### src/rtl/pipe_ctrl_if.sv
// Handshake bundle between the hazard/fetch side and the pipeline sequencer:
// stall/flush/fetch requests in, PC and pipeline-register controls out.
interface pipe_ctrl_if;
  logic stall_req;
  logic flush_req;
  logic fetch_valid;
  logic pc_en;
  logic pc_sel;
  logic ifid_en;
  logic idex_bubble;

  modport master (
    output stall_req, flush_req, fetch_valid,
    input  pc_en, pc_sel, ifid_en, idex_bubble
  );

  modport slave (
    input  stall_req, flush_req, fetch_valid,
    output pc_en, pc_sel, ifid_en, idex_bubble
  );
endinterface

### src/rtl/pipe_ctrl.sv
// Pipeline sequencer: turns stall/flush requests into stage enables and bubbles,
// tracks per-stage valid bits and keeps stall/flush/retire statistics.
module pipe_ctrl #(
  parameter int MAX_STALL = 12,
  parameter int CNT_W     = 16
) (
  input  logic             clk,
  input  logic             rst,
  pipe_ctrl_if.slave       ctl,
  output logic             valid_id,
  output logic             valid_ex,
  output logic             valid_mem,
  output logic             valid_wb,
  output logic             in_redirect,
  output logic [3:0]       stall_cnt,
  output logic             watchdog,
  output logic [CNT_W-1:0] stall_total,
  output logic [CNT_W-1:0] flush_total,
  output logic [CNT_W-1:0] retired
);

  typedef enum logic [1:0] {
    RUN      = 2'd0,
    STALL    = 2'd1,
    REDIRECT = 2'd2
  } state_t;

  localparam logic [3:0]       MAX_STALL_W = 4'(MAX_STALL);
  localparam logic [CNT_W-1:0] CNT_ONE     = {{(CNT_W-1){1'b0}}, 1'b1};

  state_t           state_r;
  logic             in_redirect_r;
  logic             valid_id_r, valid_ex_r, valid_mem_r, valid_wb_r;
  logic [3:0]       stall_cnt_r;
  logic [CNT_W-1:0] stall_total_r, flush_total_r, retired_r;
  logic             stall_eff_s;
  logic             pc_en_s, pc_sel_s, ifid_en_s, idex_bubble_s;

  // Same-cycle pipeline controls; flush outranks stall, and an empty ID slot cannot stall.
  always_comb begin
    stall_eff_s   = ctl.stall_req & valid_id_r & ~ctl.flush_req;
    pc_en_s       = ~stall_eff_s;
    pc_sel_s      = ctl.flush_req;
    ifid_en_s     = ~stall_eff_s;
    idex_bubble_s = stall_eff_s | ctl.flush_req | ~valid_id_r;
  end

  assign ctl.pc_en       = pc_en_s;
  assign ctl.pc_sel      = pc_sel_s;
  assign ctl.ifid_en     = ifid_en_s;
  assign ctl.idex_bubble = idex_bubble_s;

  // Stage valid bits; the flushing branch itself keeps moving from EX onward.
  always_ff @(posedge clk or posedge rst) begin
    if (rst) begin
      valid_id_r  <= 1'b0;
      valid_ex_r  <= 1'b0;
      valid_mem_r <= 1'b0;
      valid_wb_r  <= 1'b0;
    end else if (ctl.flush_req) begin
      valid_id_r  <= 1'b0;
      valid_ex_r  <= 1'b0;
      valid_mem_r <= valid_ex_r;
      valid_wb_r  <= valid_mem_r;
    end else if (stall_eff_s) begin
      valid_id_r  <= valid_id_r;
      valid_ex_r  <= 1'b0;
      valid_mem_r <= valid_ex_r;
      valid_wb_r  <= valid_mem_r;
    end else begin
      valid_id_r  <= ctl.fetch_valid;
      valid_ex_r  <= valid_id_r;
      valid_mem_r <= valid_ex_r;
      valid_wb_r  <= valid_mem_r;
    end
  end

  // Sequencer FSM with registered REDIRECT indication.
  always_ff @(posedge clk or posedge rst) begin
    if (rst) begin
      state_r       <= RUN;
      in_redirect_r <= 1'b0;
    end else begin
      case (state_r)
        RUN, STALL, REDIRECT: begin
          if (ctl.flush_req) begin
            state_r       <= REDIRECT;
            in_redirect_r <= 1'b1;
          end else if (stall_eff_s) begin
            state_r       <= STALL;
            in_redirect_r <= 1'b0;
          end else begin
            state_r       <= RUN;
            in_redirect_r <= 1'b0;
          end
        end
        default: begin
          state_r       <= RUN;
          in_redirect_r <= 1'b0;
        end
      endcase
    end
  end

  // Consecutive-stall counter, saturating so the watchdog stays asserted on long stalls.
  always_ff @(posedge clk or posedge rst) begin
    if (rst) begin
      stall_cnt_r <= 4'd0;
    end else if (stall_eff_s) begin
      if (stall_cnt_r != 4'd15) begin
        stall_cnt_r <= stall_cnt_r + 4'd1;
      end else begin
        stall_cnt_r <= stall_cnt_r;
      end
    end else begin
      stall_cnt_r <= 4'd0;
    end
  end

  // Free-running statistics; they wrap silently.
  always_ff @(posedge clk or posedge rst) begin
    if (rst) begin
      stall_total_r <= {CNT_W{1'b0}};
      flush_total_r <= {CNT_W{1'b0}};
      retired_r     <= {CNT_W{1'b0}};
    end else begin
      stall_total_r <= stall_eff_s   ? stall_total_r + CNT_ONE : stall_total_r;
      flush_total_r <= ctl.flush_req ? flush_total_r + CNT_ONE : flush_total_r;
      retired_r     <= valid_wb_r    ? retired_r + CNT_ONE     : retired_r;
    end
  end

  assign valid_id    = valid_id_r;
  assign valid_ex    = valid_ex_r;
  assign valid_mem   = valid_mem_r;
  assign valid_wb    = valid_wb_r;
  assign in_redirect = in_redirect_r;
  assign stall_cnt   = stall_cnt_r;
  assign watchdog    = (stall_cnt_r >= MAX_STALL_W);
  assign stall_total = stall_total_r;
  assign flush_total = flush_total_r;
  assign retired     = retired_r;

endmodule
### src/flat_wrapper.sv
// flat-port wrapper written by rule: the top's interface ports become plain ports
module pipe_ctrl_flat 
#(
  parameter int MAX_STALL = 12,
  parameter int CNT_W     = 16
)
  (clk, rst, valid_id, valid_ex, valid_mem, valid_wb, in_redirect, stall_cnt, watchdog, stall_total, flush_total, retired, ctl_stall_req, ctl_flush_req, ctl_fetch_valid, ctl_pc_en, ctl_pc_sel, ctl_ifid_en, ctl_idex_bubble);
  pipe_ctrl_if ctl_i ();
  input  logic clk;
  input  logic rst;
  output logic valid_id;
  output logic valid_ex;
  output logic valid_mem;
  output logic valid_wb;
  output logic in_redirect;
  output logic [3:0] stall_cnt;
  output logic watchdog;
  output logic [CNT_W-1:0] stall_total;
  output logic [CNT_W-1:0] flush_total;
  output logic [CNT_W-1:0] retired;
  input wire logic [$bits(ctl_i.stall_req)-1:0] ctl_stall_req;
  input wire logic [$bits(ctl_i.flush_req)-1:0] ctl_flush_req;
  input wire logic [$bits(ctl_i.fetch_valid)-1:0] ctl_fetch_valid;
  output wire logic [$bits(ctl_i.pc_en)-1:0] ctl_pc_en;
  output wire logic [$bits(ctl_i.pc_sel)-1:0] ctl_pc_sel;
  output wire logic [$bits(ctl_i.ifid_en)-1:0] ctl_ifid_en;
  output wire logic [$bits(ctl_i.idex_bubble)-1:0] ctl_idex_bubble;
  assign ctl_i.stall_req = ctl_stall_req;
  assign ctl_i.flush_req = ctl_flush_req;
  assign ctl_i.fetch_valid = ctl_fetch_valid;
  assign ctl_pc_en = ctl_i.pc_en;
  assign ctl_pc_sel = ctl_i.pc_sel;
  assign ctl_ifid_en = ctl_i.ifid_en;
  assign ctl_idex_bubble = ctl_i.idex_bubble;
  pipe_ctrl #(.MAX_STALL(MAX_STALL), .CNT_W(CNT_W)) u_core (.clk(clk), .rst(rst), .ctl(ctl_i), .valid_id(valid_id), .valid_ex(valid_ex), .valid_mem(valid_mem), .valid_wb(valid_wb), .in_redirect(in_redirect), .stall_cnt(stall_cnt), .watchdog(watchdog), .stall_total(stall_total), .flush_total(flush_total), .retired(retired));
endmodule
### config.mk
export PLATFORM = ihp-sg13g2
export DESIGN_NAME = pipe_ctrl_flat
export DESIGN_NICKNAME = d
export VERILOG_FILES = /design/src/rtl/pipe_ctrl_if.sv /design/src/rtl/pipe_ctrl.sv /design/src/flat_wrapper.sv
export SDC_FILE = /design/constraint.sdc
export NUM_CORES = 1
export LEC_CHECK = 0
export BUFFER_PORTS_ARGS = -buffer_cell sg13g2_buf_2
export CAP_MARGIN = 20
export CORE_MARGIN = 17
export CORE_UTILIZATION = 52
export DETAILED_ROUTE_END_ITERATION = 6
export PLACE_DENSITY = 0.79
export SLEW_MARGIN = 0
export SYNTH_ARGS = -nofsm -noshare
export SYNTH_HDL_FRONTEND = slang
export SYNTH_SLANG_ARGS = --single-unit
### constraint.sdc
create_clock -name clk -period 1.91 [get_ports clk]
set_clock_uncertainty 0.1 [all_clocks]
set_input_delay 0.191 -clock clk [delete_from_list [all_inputs] [get_ports clk]]
set_output_delay 0.191 -clock clk [all_outputs]
set_load 0.005 [all_outputs]
### After elaboration in Yosys (flattened, before gate mapping)

Cells that the tools add are included.

| cells by class | value |
|---|---|
| add/sub/neg operators | 4 |
| order comparisons | 1 |
| equality and inequality tests | 5 |
| mux-type cells | 11 |
| bitwise operators | 7 |
| reduce and logical (&&, ||, !) cells | 2 |

Operator list:

| kind | number |
|---|---|
| $add 16x1->16 const B | 3 |
| $mux 4 | 2 |
| $mux 1 | 7 |
| $add 4x1->4 const B | 1 |
| $ge 4x4->1 const B | 1 |
| $mux 2 | 2 |
| $ne 2x2->1 const B | 2 |
| $ne 4x4->1 const B | 1 |
| $not 1->1 | 3 |
| $reduce_or 3->1 | 1 |
| $and 1x1->1 | 2 |
| $eq 2x1->1 const B | 1 |
| $eq 2x2->1 const B | 1 |
| $logic_not 2->1 | 1 |
| $or 1x1->1 | 2 |

| storage, ports and cells | value |
|---|---|
| register bits | 59 |
| input port bits | 5 |
| output and inout bits | 62 |
| word-level logic and storage cells | 40 |

### Logic depth before layout (Yosys ltp)

Gate-level depths: netlist of the first run.

| depth | value |
|---|---|
| depth after elaboration | 5 |
| depth in mapped cells | 5 |
| depth with buffers taken out | 4 |

### Worst setup path after synthesis of the first run

OpenSTA, ideal clock, no wires.

| path | value |
|---|---|
| path kind | register -> register |
| start | reg u_core.retired_r[0], in the netlist u_core.retired[0] |
| end | reg u_core.retired_r[12], in the netlist u_core.retired[12] |
| library setup time | 123 ps |
| arrival time | 968 ps |
| setup slack | 719 ps |
| stages on the path, launching flop included | 5 |
| path buffers | 0 |
| period minus slack after synthesis | 1,191 ps |
| path through | dfrbpq_1 > nand4_1 > nor3_2 > nand4_1 > xnor2_1 |

| between the ends | value |
|---|---|
| cells in the longest elaborated chain, start to end | 1 |

RTL lines:

| element | line | source |
|---|---|---|
| from (decl) | pipe_ctrl.sv:35 | `logic [CNT_W-1:0] stall_total_r, flush_total_r, retired_r;` |
| from (signal assigned) | pipe_ctrl.sv:125 | `retired_r <= {CNT_W{1'b0}};` |
| from (signal assigned) | pipe_ctrl.sv:129 | `retired_r <= valid_wb_r ? retired_r + CNT_ONE : retired_r;` |
| $add 16x1->16 | pipe_ctrl.sv:129 |  |

Every way passes these cells.
A chain may end at the register's enable or synchronous reset.

### Final worst setup path of the first run

| path | value |
|---|---|
| start | in ctl_stall_req |
| end | out ctl_ifid_en |

| between the ends | value |
|---|---|
| cells in the longest elaborated chain, start to end | 3 |

RTL lines:

| element | line | source |
|---|---|---|
| from (decl) | flat_wrapper.sv:21 | `input wire logic [$bits(ctl_i.stall_req)-1:0] ctl_stall_req;` |
| $and 1x1->1 (2 in a row) | pipe_ctrl.sv:41 | `stall_eff_s = ctl.stall_req & valid_id_r & ~ctl.flush_req;` |
| $not 1->1 | pipe_ctrl.sv:44 | `ifid_en_s = ~stall_eff_s;` |
| to (decl) | flat_wrapper.sv:26 | `output wire logic [$bits(ctl_i.ifid_en)-1:0] ctl_ifid_en;` |

Every way passes these cells.

==> results of run 1 <==
[flip-flops by register name, indices dropped and copies added (netlist names)]
| name | count |
|---|---|
| u_core.stall_cnt | 4 |
| u_core.retired | 16 |
| u_core.state_r | 1 |
| u_core.flush_total | 16 |
| u_core.valid_wb | 1 |
| u_core.in_redirect | 1 |
| u_core.valid_ex | 1 |
| u_core.valid_mem | 1 |
| u_core.valid_id | 1 |
| u_core.stall_total | 16 |
[power groups by stage]
stage / sequential [mW] / combinational, mW / clock [mW]
after CTS: 1.96 / 0.247 / 0.993
after global routing: 1.98 / 0.268 / 1.05
after detailed placement: 1.98 / 0.244 / 0
after global placement: 1.97 / 0.241 / 0
after floorplan: 1.96 / 0.103 / 0
final: 1.96 / 0.240 / 0.973
[synth_stat cells (all sizes together)]
cell,n
nand3,17
nor4,1
xor2,10
a21oi,5
o21ai,1
nand2,14
and4,3
buf,3
nand3b,1
xnor2,38
nor2,8
inv,10
nand2b,1
dfrbpq,58
and3,4
nand4,11
nor3,6
and2,4
nor2b,1
[kinds of logic after synthesis]
| group | Yosys count | synth area share |
|---|---|---|
| xor gates and xnor gates | 48 | 0.160 |
| buffers and inverters | 13 | 0.0175 |
| and+or+nand+nor | 71 | 0.157 |
| DFF | 58 | 0.653 |
| AOI/OAI and AO/OA | 6 | 0.0125 |
[critical path, stage by stage]
cell and delay [ns]:
dlygate4sd3_1 0.35, buf_2 0.08, nand3b_1 0.21, buf_1 0.20, buf_2 0.12
[per-stage QoR]
step | cells | total power, mW
after global routing | 295 | 3.30
after global placement | 270 | 2.22
after detailed placement | 270 | 2.22
after floorplan | 196 | 2.07
final | 295 | 3.17
after CTS | 295 | 3.20
[per-layer routing]
layer | wire length (µm) | up-vias
Metal5 | 0 | -
Metal2 | 3590 | 653
Metal4 | 2 | 0
Metal3 | 3110 | 2
Metal1 | - | 901
[final cells by class]
class	count	area [µm²]
clock buffers	17	392
clock inverters	6	32.7
fillers	353	2420
inverters	10	54.4
multi-input cells	125	1430
flip-flops and latches	58	2840
repair buffers	79	711
[worst max-delay path by stage]
stage / end / slack [ns] / cells after the start
after detailed placement: u_core.flush_total[10]$_DFFE_PP0P_ / 0.49 / 6
after global routing: u_core.stall_total[15]$_DFFE_PP0P_ / 0.35 / 7
final: ctl_ifid_en / 0.46 / 5
after global placement: u_core.flush_total[10]$_DFFE_PP0P_ / 0.54 / 6
after floorplan: u_core.flush_total[0]$_DFFE_PP0P_ / 0.39 / 1
after CTS: ctl_ifid_en / 0.46 / 5
==> out/qor.yml, run 1 <==
outcome:
  outcome: "finished with violations"
  violations: "fanout limit"
routing:
  viasPerCell: 5.27
  drt_iter0_drc: 55
  wirelength_um: 6700
  wl_per_cell_um: 22.7
  drc: 0
  first_pass_iters: 4
  vias: 1556
  ant_nets: 0
layout:
  drive_above_1_share: 0.295
  post-route-cell-area_mm2: 0.00546
  final_nets: 296
  area_growth_pct: 25.6
  post-route-util: 0.693
  insertedDiodeCount: 0
  layout_commonest_cell: "buf_2"
  layout_common_cells: "buf_2, dfrbpq_1, xnor2_1"
die:
  core_area_mm2: 0.00789
  start_util: 0.552
  rows: 23
  tap_cells: 0
  dieWidth_um: 125
  die_area_mm2: 0.0157
  io_pins: 67
  fp.dieH_um: 125
worst_hold_path:
  min_from: "ctl_flush_req"
  min_path_type: "in -> reg"
  holdPathStages: 3
  min_to: "u_core.stall_total[0]$_DFFE_PP0P_"
setup_path:
  worstPathArrival_ns: 1.16
  cp-startpoint: "ctl_stall_req"
  worstPathRequired_ns: 1.62
  crit_type: "in -> out"
  r2r-start: "u_core.retired[0]$_DFFE_PP0P_"
  rrSetupSlack_ns: 0.55
  cp-end-kind: "output pin"
  reg2reg_depth: 4
  path_max_fanout: 8
  r2r-end: "u_core.retired[15]$_DFFE_PP0P_"
  critPathLaunchType: "input pin"
global_route:
  track_usage: 0.0635
  grt_first_pass_wirelength_um: 10600
  grt_pass1_vias: 1650
  busiest_layer: "Metal2"
  grt_max_degree: 17
  grtUsagemetal3: 0.100
  use_metal2: 0.161
  antenna_found_initial: 0
  grtUsagemetal4: 0
  overflow: 0
clocking:
  cts.sinks: 58
  cts_made_buffers: 17
  postCtsSetupBuffers: 0
  cts_tree: "done"
  insertion_delay_ns: 0.33
  cts-root-buf: "buf_4"
  cts_resized: 0
  path_clk_slew_ns: 0.03
  hold_buffers: 2
  cts_buffer_depth: 2
  htreeDepth: 4
sta:
  final_hold_viol_count: 0
  slew_violations: 0
  setup-violations-final: 0
  tightest_slew_ns: 0.299
  period_minus_slack_ns: 1.45
  max_clock_freq_ghz: 0.691
  min_period_over_period: 0.758
  drv_fanout: 1
  setup_ws_ns: 0.463
  relSlewSlack: 0.881
  rsz0062_at_grt: "no"
  whs_ns: 0.0536
  tns_ns: 0
logic_synthesis:
  synth_cells: 196
  syn_area_per_cell_um2: 22.2
  synth.distinct_cells: 22
  ys_ff_latch: 58
  yosysTopAreaCellShare: 0.653
  synth_nets: 201
  ys_seq_area_frac: 0.653
  synth.area.top_cells: "dfrbpq_1, xnor2_1, nand3_1"
  synth.cell_area_mm2: 0.00435
  synth_warnings: 1
  synth_top_area_cell: "dfrbpq_1"
placed_design:
  routabilityCongestion: 0.528
  placed_area_mm2: 0.00501
  dp_hpwl_um: 5190
  portBuffers: 66
  place_ws_ns: 0.485
power_and_ir_drop:
  seqPwrFrac: 0.618
  ir_drop_v: 0.00561
  p_int_mw: 2.64
  pwr-share-clk: 0.306
  swShare: 0.170
  pwr-share-comb: 0.076
  power.density_mw_per_mm2: 581
  p_leak_nw: 191
  p_switching_mw: 0.539
flow_run:
  cap_viol_max_count: 0
Note: power is estimated with default switching activity, not from simulation.
==> inputs of run 2 (changes only) <==
CORE_UTILIZATION = 47   (was 52)
PLACE_DENSITY = 0.76   (was 0.79)
clock period = 1.3 ns   (was 1.91 ns; I/O delays follow)
==> out/qor.yml, run 2 (synthesis gave the netlist of run 1 again) <==
outcome:
  outcome: "finished with violations"
  violations: "fanout limit"
power_and_ir_drop:
  swShare: 0.175
  fin_total_pwr_mw: 4.72
  p_int_mw: 3.89
  seqPwrFrac: 0.609
  ir_drop_v: 0.0139
  pwr-share-clk: 0.305
  p_switching_mw: 0.824
  pwr-share-comb: 0.085
  power.density_mw_per_mm2: 835
  p_leak_nw: 225
sta:
  max_clock_freq_ghz: 0.822
  min_period_over_period: 0.936
  relSlewSlack: 0.913
  slew_violations: 0
  drv_fanout: 1
  tns_ns: 0
  setup-violations-final: 0
  final_hold_viol_count: 0
  tightest_slew_ns: 0.219
  whs_ns: 0.103
  period_minus_slack_ns: 1.22
die:
  start_util: 0.502
  die_area_mm2: 0.0170
  io_pins: 67
  rows: 24
  fp.dieH_um: 130
  tap_cells: 0
  core_area_mm2: 0.00867
  dieWidth_um: 130
layout:
  insertedDiodeCount: 0
  layout_common_cells: "buf_2, dfrbpq_1, xnor2_1"
  layout_commonest_cell: "buf_2"
  multi_input_area_mm2: 0.00143
  final_cell_count_no_fill: 312
  final_nets: 313
  area_growth_pct: 29.9
  seq_area_mm2: 0.00284
  drive_above_1_share: 0.295
  num-fill-cells: 429
clocking:
  cts-root-buf: "buf_4"
  cts.sinks: 58
  path_clk_slew_ns: 0.03
  cts_tree: "done"
  cts_made_buffers: 17
  insertion_delay_ns: 0.33
  cts_buffer_depth: 2
  htreeDepth: 4
setup_path:
  reg2reg_depth: 5
  path_max_fanout: 6
  critPathLaunchType: "input pin"
  r2r-start: "u_core.stall_total[2]$_DFFE_PP0P_"
  cp-end-kind: "output pin"
  worstPathArrival_ns: 0.99
  rrSetupSlack_ns: 0.10
  worstPathRequired_ns: 1.07
  crit_type: "in -> out"
  r2r-end: "u_core.stall_total[12]$_DFFE_PP0P_"
worst_hold_path:
  holdPathStages: 0
  min_path_type: "reg -> reg"
  min_from: "u_core.valid_mem$_DFF_PP0_"
  min_to: "u_core.valid_wb$_DFF_PP0_"
global_route:
  grt_first_pass_wirelength_um: 11800
  antenna_found_initial: 0
  overflow: 0
  grt_max_degree: 17
  grt_pass1_vias: 1806
  track_usage: 0.0636
routing:
  viasPerCell: 5.41
  wl_per_cell_um: 23.3
  wirelength_um: 7280
  drt_iter0_drc: 83
  ant_nets: 0
  first_pass_iters: 4
  vias: 1687
  drc: 0
placed_design:
  portBuffers: 66
  routabilityCongestion: 0.511
  dp_hpwl_um: 5470
  dp_cells: 280
flow_run:
  cap_viol_max_count: 0
==> run 2: changes by cell type in the layout (fill, tap and decap cells not counted) <==
| cell | previous run | this run |
|---|---|---|
| inv_1 | 16 | 15 |
| buf_1 | 11 | 20 |
| buf_2 | 66 | 68 |
| dlygate4sd3_1 | 2 | 6 |
| inv_2 | 0 | 1 |
| buf_4 | 1 | 2 |
| buf_8 | 16 | 17 |
==> run 2: power by group through the flow <==
stage          logic [mW]  registers, mW  clock network, mW
3_3_place_gp        0.391           2.89                  0
2_1_floorplan       0.151           2.88                  0
5_1_grt             0.450           2.90               1.55
3_5_place_dp        0.401           2.90                  0
4_1_cts             0.414           2.88               1.47
6_report            0.403           2.87               1.44
==> run 2: metal layers <==
metal	wire length, µm	part of all wire	track usage
Metal2	4170	0.57	0.175
Metal3	3070	0.42	0.0903
Metal4	46	0.0063	0
Metal5	0	0	0
==> run 2: through the flow <==
step / setup WS, ns / util / area (µm²)
3_3_place_gp: 0.0856 / 0.587 / 5090
5_1_grt: -0.00509 / 0.652 / 5650
4_1_cts: 0.0362 / 0.647 / 5610
2_1_floorplan: 0.109 / - / 4350
3_5_place_dp: 0.0662 / 0.587 / 5090
6_report: 0.0836 / 0.652 / 5650
==> run 2: what timing repair did <==
item | 4_1_cts | 5_1_grt
setup buffers | 0 | 3
endpoints found under the hold margin | 10 | 0
resized for setup | 0 | 1
endpoints found under the setup margin | 0 | 4
hold buffers | 6 | 0
==> run 2: critical path, stage by stage <==
cell and delay [ns]:
dlygate4sd3_1 0.36, buf_2 0.11, nand3b_1 0.14, buf_1 0.15, buf_2 0.10
==> run 2: worst max-delay path by stage <==
stage                                            startpoint                            endpoint  slack [ns]  depth (start not counted)
after floorplan               u_core.retired[0]$_DFFE_PP0P_      u_core.retired[12]$_DFFE_PP0P_        0.11                          4
after global placement                        ctl_flush_req  u_core.stall_total[12]$_DFFE_PP0P_        0.09                          6
after detailed placement                      ctl_flush_req  u_core.stall_total[12]$_DFFE_PP0P_        0.07                          6
after CTS                                     ctl_flush_req  u_core.stall_total[12]$_DFFE_PP0P_        0.04                          7
after global routing      u_core.stall_total[2]$_DFFE_PP0P_  u_core.stall_total[12]$_DFFE_PP0P_      -0.005                          5
final                                         ctl_flush_req                           ctl_pc_en        0.08                          5
==> run 2: area by class of cell <==
class,instances,share of cell area
Multi-Input combinational cell,125,0.254
Inverter,10,0.00995
Sequential cell,58,0.503
Clock inverter,6,0.00578
Clock buffer,17,0.0693
Timing Repair Buffer,96,0.159
==> inputs of run 3 (changes only) <==
REMOVE_ABC_BUFFERS = 1   (was default)
==> out/qor.yml, run 3 (synthesis gave the netlist of run 1 again) <==
layout:
  seq_area_mm2: 0.00284
  num-fill-cells: 406
  multi_input_area_mm2: 0.00143
  area_growth_pct: 30.3
  layout_common_cells: "buf_2, dfrbpq_1, xnor2_1"
  drive_above_1_share: 0.303
  layout_commonest_cell: "buf_2"
  post-route-util: 0.654
  insertedDiodeCount: 0
  final_nets: 315
sta:
  slew_violations: 0
  tns_ns: 0
  whs_ns: 0.0274
  setup-violations-final: 0
  relSlewSlack: 0.914
  tightest_slew_ns: 0.216
  period_minus_slack_ns: 1.26
  min_period_over_period: 0.966
  drv_fanout: 1
  final_hold_viol_count: 0
  setup_ws_ns: 0.0448
  max_clock_freq_ghz: 0.797
die:
  rows: 24
  io_pins: 67
  dieWidth_um: 130
  die_area_mm2: 0.0170
  start_util: 0.502
  core_area_mm2: 0.00867
  fp.dieH_um: 130
  tap_cells: 0
routing:
  metal3_length_um: 3320
  ant_nets: 0
  first_pass_iters: 4
  drt_iter0_drc: 98
  viasPerCell: 5.47
  wirelength_um: 7360
  drc: 0
  drt-metal2-wl_um: 4000
  metal4_length_um: 45
  wl_per_cell_um: 23.4
  routed.top_layer: "Metal4"
  vias: 1718
setup_path:
  cp-end-kind: "output pin"
  crit_type: "in -> out"
  cp_cell_sequence: "buf_2 > dlygate4sd3_1 > nand3b_1 > buf_2 > buf_2 > buf_2"
  cp_common_cell: "buf_2"
  critPathSlowestCell: "dlygate4sd3_1"
  cpPeakStageDelay_ns: 0.37
  critPathLaunchType: "input pin"
  worstPathRequired_ns: 1.07
  worstPathArrival_ns: 1.03
  path_max_fanout: 8
clocking:
  cts_tree: "done"
  cts-root-buf: "buf_4"
  cts_buffer_depth: 2
  path_clk_slew_ns: 0.03
  htreeDepth: 4
  cts_made_buffers: 17
  cts.sinks: 58
  insertion_delay_ns: 0.33
power_and_ir_drop:
  ir_drop_v: 0.0102
  p_int_mw: 3.90
  seqPwrFrac: 0.608
  p_switching_mw: 0.815
  pwr-share-comb: 0.087
  p_leak_nw: 228
  swShare: 0.173
  pwr-share-clk: 0.305
  power.density_mw_per_mm2: 831
outcome:
  violations: "fanout limit"
  outcome: "finished with violations"
placed_design:
  dp_hpwl_um: 5390
  portBuffers: 66
  place_ws_ns: 0.0813
  routabilityCongestion: 0.516
global_route:
  antenna_found_initial: 0
  overflow: 0
  grt_first_pass_wirelength_um: 12000
  grt_max_degree: 17
  track_usage: 0.0649
  grt_pass1_vias: 1882
flow_run:
  cap_viol_max_count: 0
worst_hold_path:
  min_path_type: "in -> reg"
run 3: cell types whose count changed in the layout (fill, tap and decap cells not counted):
cell           delta
inv_2             -1
inv_1             +1
dlygate4sd3_1     -2
buf_2             +3
buf_8             +1
run 3: final timing paths:
kind,start,endpoint,slack (ns),cells past startpoint
setup reg to reg,u_core.retired[5]$_DFFE_PP0P_,u_core.retired[10]$_DFFE_PP0P_,0.09,5
hold reg to reg,u_core.valid_ex$_DFF_PP0_,u_core.valid_mem$_DFF_PP0_,0.11,0
min in group asynchronous,rst,u_core.flush_total[0]$_DFFE_PP0P_,0.07,2
hold / removal,ctl_flush_req,u_core.flush_total[3]$_DFFE_PP0P_,0.03,4
max in group asynchronous,rst,u_core.retired[7]$_DFFE_PP0P_,0.67,4
setup / recovery,ctl_stall_req,ctl_ifid_en,0.04,6
run 3: metrics by stage:
stage               instance area [µm²]  cells  power, mW
floorplan                          4330    193       3.03
global placement                   5120    279       3.29
detailed placement                 5120    279       3.30
CTS                                5610    306       4.76
global route                       5670    314       4.92
finish                             5670    314       4.71
run 3: worst max-delay path: cells and delay by family:
kind,cells,cell delay (ns)
simple gates,1,0.13
buf+inv,5,0.76
run 3: timing repair:
action | CTS | global route
setup buffers | 0 | 8
hold buffers | 4 | 0
pin swaps | 0 | 3
gates resized for setup | 1 | 1
hold endpoints to repair | 5 | 0
setup endpoints to repair | 2 | 5
run 3: power groups by stage:
stage	logic, mW	clock network, mW	registers (mW)
after floorplan	0.150	0	2.89
after global placement	0.401	0	2.88
after detailed placement	0.410	0	2.89
after CTS	0.421	1.47	2.87
after global routing	0.464	1.56	2.89
final	0.408	1.44	2.87
run 3: final cells by class:
cell class / count / share of cell area
sequential: 58 / 0.501
multi-input combinational: 125 / 0.253
timing repair buffer: 98 / 0.162
clock buffer: 17 / 0.0691
inverter: 10 / 0.00960
clock inverter: 6 / 0.00576
run 3: layer usage:
| metal | vias up | track usage |
|---|---|---|
| Metal3 | 12 | 0.0994 |
| Metal5 | - | 0 |
| Metal2 | 762 | 0.169 |
| Metal4 | 0 | 0 |
| Metal1 | 944 | - |
